**config.mk**
```make
export PLATFORM = ihp-sg13g2
export DESIGN_NAME = fpadd_arbiter
export DESIGN_NICKNAME = d
export VERILOG_FILES = /design/src/rtl/fpadd_arbiter.sv
export SDC_FILE = /design/constraint.sdc
export NUM_CORES = 1
export LEC_CHECK = 0
export BUFFER_PORTS_ARGS = -buffer_cell sg13g2_buf_2
export CAP_MARGIN = 30
export CORE_MARGIN = 18
export CORE_UTILIZATION = 43
export DETAILED_ROUTE_END_ITERATION = 12
export MAX_ROUTING_LAYER = Metal4
export PLACE_DENSITY = 0.89
export SYNTH_ARGS = -nofsm -noshare
export SYNTH_HDL_FRONTEND = slang
export SYNTH_SLANG_ARGS = --single-unit
```
**constraint.sdc**
```tcl
create_clock -name clk -period 2 [get_ports clk]
set_input_delay 0.3 -clock clk [delete_from_list [all_inputs] [get_ports clk]]
set_output_delay 0.3 -clock clk [all_outputs]
set_load 0.02 [all_outputs]
```
**src/rtl/fpadd_arbiter.sv**
```systemverilog
// Shares one pipelined single-precision fpadd among NREQ requesters, with per-requester credit counters.
// Define FPADD_ARB_RR_EN for round-robin arbitration; the default build uses fixed priority (lowest index wins).
module fpadd_arbiter #(
  parameter int NREQ   = 4,
  parameter int LAT    = 3,
  parameter int OUTMAX = 2
) (
  input  logic                 clk,
  input  logic                 rst_n,
  input  logic [NREQ-1:0]      req_valid,
  output logic [NREQ-1:0]      req_ready,
  input  logic [32*NREQ-1:0]   req_a,
  input  logic [32*NREQ-1:0]   req_b,
  output logic [31:0]          fp_a,
  output logic [31:0]          fp_b,
  input  logic [31:0]          fp_sum,
  output logic [NREQ-1:0]      rsp_valid,
  output logic [31:0]          rsp_sum,
  output logic                 busy
);

  localparam int IW = (NREQ > 1) ? $clog2(NREQ) : 1;
  localparam int CW = $clog2(OUTMAX + 1);
  localparam logic [CW-1:0] CNT_MAX = CW'(OUTMAX);

  typedef struct packed {
    logic          vld;
    logic [IW-1:0] idx;
  } tag_t;

  // Stage 0 travels with fp_a/fp_b; stages 1..LAT track the adder's own LAT stages.
  tag_t          tag_q [0:LAT];
  logic [CW-1:0] cnt_q [NREQ];
  logic [NREQ-1:0] elig;
  logic [NREQ-1:0] cnt_inc;
  logic [NREQ-1:0] cnt_dec;
  logic            gnt_vld;
  logic [IW-1:0]   gnt_idx;
  logic [31:0]     a_sel;
  logic [31:0]     b_sel;
  tag_t            rsp_tag;

  assign rsp_tag = tag_q[LAT];

  // NOTE: every always_comb output gets a default first, so no path can leave a latch behind.
  always_comb begin
    elig = '0;
    for (int i = 0; i < NREQ; i++) begin
      elig[i] = req_valid[i] && (cnt_q[i] < CNT_MAX);
    end
  end

`ifdef FPADD_ARB_RR_EN
  logic [IW-1:0] ptr_q;
  int            rr_cand;

  always_comb begin
    gnt_vld = 1'b0;
    gnt_idx = '0;
    rr_cand = 0;
    for (int off = 0; off < NREQ; off++) begin
      rr_cand = int'(ptr_q) + off;
      if (rr_cand >= NREQ) rr_cand = rr_cand - NREQ;
      if (!gnt_vld && elig[rr_cand]) begin
        gnt_vld = 1'b1;
        gnt_idx = IW'(rr_cand);
      end
    end
  end

  always_ff @(posedge clk or negedge rst_n) begin
    if (!rst_n) begin
      ptr_q <= '0;
    end else if (gnt_vld) begin
      ptr_q <= (int'(gnt_idx) == NREQ - 1) ? '0 : gnt_idx + IW'(1);
    end
  end
`else
  // Scanning downward leaves the lowest eligible index as the final winner.
  always_comb begin
    gnt_vld = 1'b0;
    gnt_idx = '0;
    for (int i = NREQ - 1; i >= 0; i--) begin
      if (elig[i]) begin
        gnt_vld = 1'b1;
        gnt_idx = IW'(i);
      end
    end
  end
`endif

  always_comb begin
    req_ready = '0;
    a_sel     = '0;
    b_sel     = '0;
    cnt_inc   = '0;
    cnt_dec   = '0;
    for (int i = 0; i < NREQ; i++) begin
      if (gnt_vld && gnt_idx == IW'(i)) begin
        req_ready[i] = 1'b1;
        cnt_inc[i]   = 1'b1;
        a_sel        = req_a[32*i +: 32];
        b_sel        = req_b[32*i +: 32];
      end
      if (rsp_tag.vld && rsp_tag.idx == IW'(i)) begin
        cnt_dec[i] = 1'b1;
      end
    end
  end

  always_comb begin
    rsp_valid = cnt_dec;
    rsp_sum   = rsp_tag.vld ? fp_sum : '0;
  end

  always_comb begin
    busy = 1'b0;
    for (int k = 0; k <= LAT; k++) begin
      busy = busy | tag_q[k].vld;
    end
    for (int i = 0; i < NREQ; i++) begin
      busy = busy | (cnt_q[i] != '0);
    end
  end

  // NOTE: sequential state uses non-blocking assignments so every stage samples its predecessor's old value.
  always_ff @(posedge clk or negedge rst_n) begin
    if (!rst_n) begin
      fp_a <= '0;
      fp_b <= '0;
      // NOTE: the tag array is reset because its valid bits qualify responses; the adder's data pipe is not.
      for (int k = 0; k <= LAT; k++) begin
        tag_q[k] <= '0;
      end
    end else begin
      if (gnt_vld) begin
        fp_a     <= a_sel;
        fp_b     <= b_sel;
        tag_q[0] <= '{vld: 1'b1, idx: gnt_idx};
      end else begin
        fp_a     <= '0;
        fp_b     <= '0;
        tag_q[0] <= '0;
      end
      for (int k = 1; k <= LAT; k++) begin
        tag_q[k] <= tag_q[k-1];
      end
    end
  end

  // Accept and response for the same requester in one cycle cancel out.
  always_ff @(posedge clk or negedge rst_n) begin
    if (!rst_n) begin
      for (int i = 0; i < NREQ; i++) begin
        cnt_q[i] <= '0;
      end
    end else begin
      for (int i = 0; i < NREQ; i++) begin
        if (cnt_inc[i] && !cnt_dec[i]) begin
          cnt_q[i] <= cnt_q[i] + CW'(1);
        end else if (cnt_dec[i] && !cnt_inc[i]) begin
          cnt_q[i] <= cnt_q[i] - CW'(1);
        end
      end
    end
  end

endmodule

```
## Word-level counts from Yosys, hierarchy flattened

Index checks and enable logic that the tools add are counted.

- Bitwise gates (word level): 7
- Magnitude comparators: 4
- Eq/ne operators: 6
- Reductions and logical operators: 38
- Add/sub/neg operators: 8
- Mux-type cells: 36

Operators with widths:

| operator | number |
|---|---|
| $mux 32 | 11 |
| $mux 2 | 12 |
| $logic_and 1x1->1 | 20 |
| $reduce_bool 2->1 | 8 |
| $mux 1 | 12 |
| $add 2x1->2 const B | 4 |
| $eq 2x2->1 const B | 4 |
| $logic_not 1->1 | 8 |
| $lt 2x2->1 const B | 4 |
| $sub 2x1->2 const B | 4 |
| $or 1x1->1 | 7 |
| $eq 2x1->1 const B | 2 |
| $logic_not 2->1 | 2 |
| $mux 3 | 1 |

- Flip-flop bits (word level): 84
- Output and inout port bits: 105
- Word-level logic and storage cells: 113
- Input bits: 294

## Longest topological paths before layout

Gate-level depths: netlist of the first run.

- Depth in word-level cells: 13
- Gate-level depth with buffers: 7
- Depth with buffers taken out: 5

## Worst setup path after synthesis of the first run

OpenSTA, ideal clock, no wires.

- Path kind: input port to output port
- From: input req_valid[3]
- To: output req_ready[3]
- Data arrival time: 859 ps
- Required time: 1700 ps
- Stages: 4
- Path slack: 841 ps
- Path buffers: 2
- Path through: nor2b_1 -> and4_1 -> buf_2 -> buf_1

- Word-level cells in the longest chain between the ends: 8
- Elaborated cells between the ends (all ways): 12
- Classes of those cells: eq/ne: 1; mux: 9; reduce/logical: 2

Ends and longest elaborated chain:

| item | RTL line | source |
|---|---|---|
| start: declaration | 10 | `input logic [NREQ-1:0] req_valid,` |
| $logic_and 1x1->1 * | 49 | `elig[i] = req_valid[i] && (cnt_q[i] < CNT_MAX);` |
| $mux 2 (4 in a row) | 84 | `if (elig[i]) begin` |
| $eq 2x2->1 | 99 | `if (gnt_vld && gnt_idx == IW'(i)) begin` |
| $logic_and 1x1->1 * | 99 |  |
| $mux 1 * | 99 |  |
| end: declaration | 11 | `output logic [NREQ-1:0] req_ready,` |

Mark *: on every way between the ends. The rest lies on a longest branch, timed or not.

## Final worst setup path of the first run

- From: register cnt_q[7] in the netlist's numbering
- To: output req_ready[2]

- Word-level cells in the longest chain between the ends: 6
- Elaborated cells between the ends (all ways): 7
- Classes of those cells: order compare: 1; eq/ne: 1; mux: 3; reduce/logical: 2

Ends and longest elaborated chain:

| item | RTL line | source |
|---|---|---|
| start: declaration | 33 | `logic [CW-1:0] cnt_q [NREQ];` |
| start signal: indexed assignment | 160 | `cnt_q[i] <= cnt_q[i] + CW'(1);` |
| start signal: indexed assignment | 162 | `cnt_q[i] <= cnt_q[i] - CW'(1);` |
| $lt 2x2->1 * | 49 |  |
| $logic_and 1x1->1 * | 49 |  |
| $mux 2 | 84 |  |
| $eq 2x2->1 | 99 |  |
| $logic_and 1x1->1 * | 99 |  |
| $mux 1 * | 99 |  |

Marks and branches as above.

==> results of run 1 <==
==> sequential cells by signal (all words and copies together), names as in the netlist <==
name and count:
tag_q 9, fp_b 32, fp_a 32, cnt_q 8, rsp_tag 3
==> critical path: stages, from the launching register on <==
cell      delay, ns
dfrbpq_1       0.22
nand2b_1       0.16
inv_2          0.07
nor3_2         0.30
buf_2          0.19
==> logic make-up (layout without fill, tap and decap cells) <==
group	count (synthesis)	count (layout)	share of synthesized area, %
and+or+nand+nor	128	128	15.04
buffers and inverters	40	503	4.254
DFF	84	84	58.12
muxes	1	1	0.2563
AOI/OAI and AO/OA	136	136	20.69
xor gates and xnor gates	8	8	1.640
==> layer usage <==
metal / up-vias / part of all wire [%]
Metal1: 2461 / -
Metal2: 2331 / 48
Metal3: 228 / 47
Metal4: 0 / 4.5
Metal5: - / 0
==> power by group through the flow <==
stage | Clock, W | Sequential, W | Combinational (W)
2_1_floorplan | 0 | 0.00250 | 0.000147
3_3_place_gp | 0 | 0.00247 | 0.000503
3_5_place_dp | 0 | 0.00248 | 0.000521
4_1_cts | 0.00108 | 0.00245 | 0.000523
5_1_grt | 0.00115 | 0.00246 | 0.000562
6_report | 0.00107 | 0.00246 | 0.000526
==> worst paths after layout <==
path                            start           end  slack, ns  cells after the start
max                          cnt_q[7]  req_ready[2]       0.42                      4
min                        req_b[122]      fp_b[26]       0.16                      3
max reg2reg                  cnt_q[7]      fp_b[15]       0.50                      8
min reg2reg                  tag_q[3]    rsp_tag[0]       0.19                      0
max in group asynchronous       rst_n      fp_b[20]       1.25                      3
min in group asynchronous       rst_n      fp_a[14]       0.22                      1
==> stage by stage <==
stage | hold WS [ns] | util (%)
floorplan | 0.1836 | -
CTS | 0.1420 | 71.76
finish | 0.1591 | 71.76
global placement | 0.1852 | 68.89
global route | 0.1352 | 71.76
detailed placement | 0.1860 | 68.89
==> cells in the mapped netlist, drive strengths merged <==
master,instances,area (um2)
or2,2,18.14
nand2,67,486.3
nor4,2,21.77
nand3,8,72.58
and2,32,290.3
a21o,1,12.70
a21oi,3,27.22
nor2,2,14.52
nand4,1,10.89
o21ai,4,36.29
inv,7,39.92
nor2b,4,36.29
xor2,2,29.03
nor3,4,43.55
dfrbpq,84,4115
buf,33,261.3
xnor2,6,87.09
mux2,1,18.14
a22oi,128,1389
or4,2,29.03
nand2b,3,27.22
and4,1,14.52
==> layout make-up <==
| cell class | instances | area share, % |
|---|---|---|
| clock buffer | 17 | 3.429 |
| clock inverter | 12 | 0.5715 |
| inverter | 7 | 0.3493 |
| multi-input combinational | 273 | 23.35 |
| sequential | 84 | 36.01 |
| timing repair buffer | 467 | 36.29 |
==> results.ini, run 1 <==
[status]
status=finished, violations left
violations=max-fanout violations

[floorplanning]
coreArea_um2=15930
io_pins=399
start_util_pct=44.49
rows=33
die-height_um=164.4
nWellTaps=0
die_area_um2=27020
die_w_um=164.4

[clock_network]
postCtsHoldBufs=0
path_clk_slew_ns=0.04
htree_num_levels=4
cts_tree=done
cts_sinks=84
insertion_delay_ns=0.33
cts_setup_buffers=0
numCtsBuffers=17
clock_tree.buffer_depth=2
root_buffer=buf_4
cts_resized=0

[pwr]
netSwitchingFraction_pct=18.42
clkPwrFrac_pct=26.4
comb_power_share_pct=13.0
p_seq_share_pct=60.7
peakVddDrop_mv=5.952
power.density_nw_per_um2=354.2
power_w=0.004049
power.net_switching_w=0.0007458
internal_power_w=0.003302
leakagePower_nw=376.0

[timing]
fin_ws_ns=0.4230
drv_fanout=1
period_share_pct=78.85
fmax_mhz=634.1
finalSetupViolCount=0
tightestPinTransition_ns=0.3532
clock_skew_ns=0.003814
tns_ns=0
slew_headroom_pct=85.91
min_period_ns=1.577
maxSlewViolCount=0
final-hold-violation-count=0
rsz0062_at_grt=false

[cells_and_area]
fin_nets=1144
final_common_cell=buf_2
num_antenna_cells=0
area_growth_pct=61.31
layout_common_cells=400 x buf_2, 128 x a22oi_1, 84 x dfrbpq_1, 67 x nand2_1, 65 x buf_1
drive_gt1_share_pct=48.95
post-route-cell-area_um2=11430
finalNonFillerCells=860
nFillCells=729
seqCellArea_um2=4115
multiInputGateArea_um2=2669

[placement]
dp_cells=831
gp_congestion=0.8185
detailed_place_hpwl_um=23950
io_buffers=398
pre_cts_ws_ns=0.4060
dpl_cell_area_um2=10970

[logic_synthesis]
yosysWarnings=1
synth.avg_cell_area_um2=17.85
syn_area_um2=7085
ys_ff_latch=84
syn_nets=691
synthDistinctLibCells=25
yosysSeqAreaShare_pct=58.12
synth_cells=397

[global_routing]
grt_overflow_total=0
grt_max_degree=17
grt_pass1_vias=4999
grt_pass1_wl_um=38600
grtUsageTotal_pct=18.16
top_usage_layer=Metal2
use_metal3_pct=21.02
antenna_found_initial=0
metal2_usage_pct=32.34
use_metal4_pct=0.2557

[drt]
finalWirelength_um=27470
drtIter0Drc=282
dr.pass1.iters=5
postRouteAntennaNets=0
wl_metal4_um=1231
wl_per_cell_um=31.94
route.detailed.drc=0
wl_metal2_um=13290
wl_metal3_um=12950
via_count=5020
vias_per_cell=5.837

[worst_hold_path]
worstHoldPathType=input port to flop

[critical_path]
arrival_ns=1.28
crit_type=flop to output pin
worstSetupEndpointType=output pin
cp-start-kind=flop
crit_fanout=8
crit_required_ns=1.70

[flow_run]
max_cap_violations=0

Power figures use the tool's default switching activity.
==> run 2, diff against run 1 <==
--- a/config.mk
+++ b/config.mk
@@ -8,10 +8,10 @@
 export BUFFER_PORTS_ARGS = -buffer_cell sg13g2_buf_2
 export CAP_MARGIN = 30
 export CORE_MARGIN = 18
-export CORE_UTILIZATION = 43
+export CORE_UTILIZATION = 36
 export DETAILED_ROUTE_END_ITERATION = 12
 export MAX_ROUTING_LAYER = Metal4
-export PLACE_DENSITY = 0.89
+export PLACE_DENSITY = 0.79
 export SYNTH_ARGS = -nofsm -noshare
 export SYNTH_HDL_FRONTEND = slang
 export SYNTH_SLANG_ARGS = --single-unit
==> constraint.sdc (replaced) <==
create_clock -name clk -period 1.3 [get_ports clk]
set_input_delay 0.195 -clock clk [delete_from_list [all_inputs] [get_ports clk]]
set_output_delay 0.195 -clock clk [all_outputs]
set_load 0.02 [all_outputs]
==> results.ini, run 2 (same netlist as run 1, synthesis figures left out) <==
[floorplanning]
rows=36
coreArea_um2=19010
die_w_um=176.3
io_pins=399
die-height_um=176.3
die_area_um2=31080
nWellTaps=0
start_util_pct=37.28

[placement]
dpl_cell_area_um2=11040
gp_congestion=0.8176
io_buffers=398
detailed_place_hpwl_um=22710

[critical_path]
critPathBufInv=3
crit_required_ns=1.11
crit_fanout=6
cp_cell_sequence=buf_4 > nand2_1 > or2_1 > inv_1 > buf_2
cp-start-kind=flop
crit_type=flop to output pin
cp_slowest_cell=dfrbpq_1
arrival_ns=1.04
worstSetupEndpointType=output pin
crit_family=buffers and inverters
max_stage_delay_ns=0.21

[clock_network]
cts_sinks=84
cts_tree=done
insertion_delay_ns=0.30
htree_num_levels=4
numCtsBuffers=17
root_buffer=buf_8
clock_tree.buffer_depth=2
path_clk_slew_ns=0.03

[drt]
wl_per_cell_um=30.54
via_count=4691
route.detailed.drc=0
wl_metal3_um=13020
wl_metal2_um=12870
finalWirelength_um=26480
dr.pass1.iters=4
vias_per_cell=5.411
wl_metal4_um=590
postRouteAntennaNets=0
drtIter0Drc=266

[cells_and_area]
final_common_cell=buf_2
layout_common_cells=422 x buf_2, 128 x a22oi_1, 83 x dfrbpq_1, 67 x nand2_1, 43 x buf_1
area_growth_pct=69.35
post-route-cell-area_um2=12000
num_antenna_cells=0
drive_gt1_share_pct=52.60
fin_nets=1151
reg_top3=fp_a (32), fp_b (32), tag_q (9)

[timing]
finalSetupViolCount=0
fmax_mhz=810.6
drv_fanout=1
period_share_pct=94.89
hold_slack_ns=0.08854
tns_ns=0
clock_skew_ns=0.01156
slew_headroom_pct=91.26
rsz0062_at_grt=true
tightestPinTransition_ns=0.2192
min_period_ns=1.234
maxSlewViolCount=0
final-hold-violation-count=0

[status]
violations=max-fanout violations
status=finished, violations left

[worst_hold_path]
worstHoldPathType=input port to flop

[global_routing]
grt_max_degree=17
grtUsageTotal_pct=15.25
antenna_found_initial=0
grt_overflow_total=0
grt_pass1_wl_um=37280
grt_pass1_vias=4894

[flow_run]
max_cap_violations=0

[pwr]
leakagePower_nw=533.9
power.density_nw_per_um2=608.9
peakVddDrop_mv=8.106

[run 2: cell types whose count changed in the layout (fill, tap and decap cells not counted), moves of 11 or more]
cell	change
buf_16	+16
buf_8	-11
buf_2	+22
buf_1	-22
[run 2: cell type report]
cell class | instances | area [um2]
clock inverters | 12 | 65.32
fillers | 1015 | 7009
repair buffers | 474 | 4326
flip-flops and latches | 84 | 4117
multi-input cells | 273 | 2698
clock buffers | 17 | 749.3
inverters | 7 | 43.55
[run 2: timing repair]
| action | 4_1_cts | 5_1_grt |
|---|---|---|
| setup endpoints to repair | 2 | 39 |
| resized for setup | 5 | 22 |
| setup buffers | 1 | 4 |
| hold buffers | 0 | 0 |
| pin swaps | 0 | 3 |
[run 2: path summary, 6_finish.rpt]
check | from | end | slack, ns | cells after the start
max reg2reg | cnt_q[7] | fp_b[0] | 0.08 | 8
max in group asynchronous | rst_n | fp_a[2] | 0.72 | 3
min in group asynchronous | rst_n | fp_a[31] | 0.15 | 1
min | req_b[107] | fp_b[11] | 0.09 | 3
min reg2reg | tag_q[9] | tag_q[6] | 0.18 | 0
max | rsp_tag[2] | rsp_valid[1] | 0.07 | 5
[run 2: worst min-delay path, stage by stage]
cell     delay, ns
buf_2         0.05
a22oi_1       0.05
nand2_1       0.03
[run 2: power by group]
| part | switching [W] | internal, W |
|---|---|---|
| combinational | 0.000383 | 0.000443 |
| clock | 0.000834 | 0.00187 |
| sequential | 0.0000651 | 0.00371 |
[run 2: metrics by stage]
step	util, %	total power, W	setup WS [ns]	instances
after floorplan	-	0.004077	0.1749	397
after global placement	58.05	0.004601	0.09845	832
after detailed placement	58.09	0.004612	0.02639	833
after CTS	62.50	0.007332	0.003461	863
after global routing	63.13	0.007547	-0.03034	867
final	63.13	0.007306	0.06642	867
[run 2: routing by layer]
layer,vias to the layer above,global-route usage (%),part of all wire [%]
Metal1,2464,-,-
Metal2,2126,25.76,49
Metal4,0,0,2.2
Metal3,101,18.88,49
Metal5,-,-,0
==> run 3, diff against run 2 <==
--- a/config.mk
+++ b/config.mk
@@ -11,7 +11,7 @@
 export CORE_UTILIZATION = 36
 export DETAILED_ROUTE_END_ITERATION = 12
 export MAX_ROUTING_LAYER = Metal4
-export PLACE_DENSITY = 0.79
+export PLACE_DENSITY = 0.85
 export SYNTH_ARGS = -nofsm -noshare
 export SYNTH_HDL_FRONTEND = slang
 export SYNTH_SLANG_ARGS = --single-unit
==> constraint.sdc (replaced) <==
create_clock -name clk -period 1 [get_ports clk]
set_input_delay 0.15 -clock clk [delete_from_list [all_inputs] [get_ports clk]]
set_output_delay 0.15 -clock clk [all_outputs]
set_load 0.02 [all_outputs]
==> results.ini, run 3 (same netlist as run 1, synthesis figures left out) <==
[drt]
dr.pass1.iters=5
vias_per_cell=5.729
route.detailed.drc=0
via_count=5225
wl_per_cell_um=33.21
postRouteAntennaNets=0
finalWirelength_um=30280
drtIter0Drc=371

[cells_and_area]
reg_top3=fp_a (32), fp_b (32), tag_q (9)
fin_nets=1196
final_common_cell=buf_2
drive_gt1_share_pct=56.91
num_antenna_cells=0
layout_common_cells=399 x buf_2, 128 x a22oi_1, 82 x dfrbpq_1, 63 x nand2_1, 50 x buf_8
area_growth_pct=94.67

[critical_path]
crit_required_ns=0.85
arrival_ns=1.04
max_stage_delay_ns=0.18
cp_slowest_cell=dfrbpq_1
path_common_cell=buf_8
ff2ff_path_depth=11
crit_fanout=3
crit_type=flop to output pin
cp_cell_sequence=nand2b_2 > inv_4 > buf_8 > nor3_2 > buf_2 > buf_8
cp-start-kind=flop
worstSetupEndpointType=output pin

[status]
status=finished, violations left
violations=max-fanout violations, negative setup slack

[flow_run]
max_cap_violations=0

[floorplanning]
die_w_um=176.3
die_area_um2=31080
nWellTaps=0
io_pins=399
rows=36
start_util_pct=37.28
die-height_um=176.3
coreArea_um2=19010

[placement]
io_buffers=398
gp_congestion=0.8164
detailed_place_hpwl_um=23380

[pwr]
power.density_nw_per_um2=715.3
leakagePower_nw=496.1
peakVddDrop_mv=20.31

[global_routing]
grt_pass1_wl_um=40370
grtUsageTotal_pct=16.50
grt_overflow_total=0
antenna_found_initial=0
grt_max_degree=17
grt_pass1_vias=5200

[timing]
drv_fanout=1
finalSetupViolCount=110
rsz0062_at_grt=true
slew_headroom_pct=90.09
tns_ns=-10.91
final-hold-violation-count=0
fmax_mhz=840.6
maxSlewViolCount=0
min_period_ns=1.190
period_share_pct=119.0
clock_skew_ns=0.01265
fin_ws_ns=-0.1897
tightestPinTransition_ns=0.2484
hold_slack_ns=0.03896

[clock_network]
clock_tree.buffer_depth=2
root_buffer=buf_8
cts_tree=done
htree_num_levels=4
cts_sinks=84
numCtsBuffers=17
insertion_delay_ns=0.29
path_clk_slew_ns=0.03

[worst_hold_path]
holdPathStages=3
worstHoldPathType=input port to flop

## run 3: changes by cell type in the layout (fill, tap and decap cells not counted), sizes merged
cell / change
buf: +45
## run 3: area by class of cell
type / count / area, um2
Inverter: 7 / 47.17
Fill cell: 823 / 5215
Timing Repair Buffer: 519 / 6066
Clock buffer: 17 / 749.3
Clock inverter: 12 / 65.32
Sequential cell: 84 / 4119
Multi-Input combinational cell: 273 / 2747
## run 3: per-layer routing
layer	global-route usage [%]	part of all wire, %	vias up	wire length (um)
Metal3	20.08	47	218	14120
Metal2	28.18	49	2442	14760
Metal4	0.1748	4.6	0	1403
Metal1	-	-	2565	-
Metal5	-	0	-	0
## run 3: worst paths after layout
path                            start      endpoint  slack [ns]
min                        req_a[109]      fp_a[13]        0.04
min reg2reg                  tag_q[6]      tag_q[3]        0.19
min in group asynchronous       rst_n      fp_a[17]        0.14
max in group asynchronous       rst_n      cnt_q[0]        0.43
max                          cnt_q[7]  req_ready[2]       -0.19
max reg2reg                  cnt_q[7]      fp_a[14]       -0.17
## run 3: critical path, delay by kind of cell (launching register included)
family | cells | cell delay [ns]
buf+inv | 4 | 0.33
simple gates | 2 | 0.23
flops | 1 | 0.18
## run 3: what timing repair did
item / in CTS / in global routing
endpoints found under the setup margin: 92 / 111
hold buffers: 0 / 0
pin swaps: 70 / 32
gates resized for setup: 80 / 59
setup buffers: 31 / 18
## run 3: report_power, final
part | internal, W | total [W] | switching, W
sequential | 0.00483 | 0.00491 | 0.0000793
clock | 0.00243 | 0.00354 | 0.00111
combinational | 0.000822 | 0.00142 | 0.000597
## run 3: stage by stage
step           setup slack (ns)  cells  cell area [um2]  util, %  power, W
5_1_grt                 -0.2926    912            13790    72.57   0.01016
3_5_place_dp           -0.08103    844            11400    59.99  0.006043
3_3_place_gp           -0.02889    843            11400    59.96  0.006017
4_1_cts                 -0.1766    902            13240    69.66  0.009741
6_report                -0.1897    912            13790    72.57  0.009866
2_1_floorplan         -0.001507    397             7094        -  0.005304
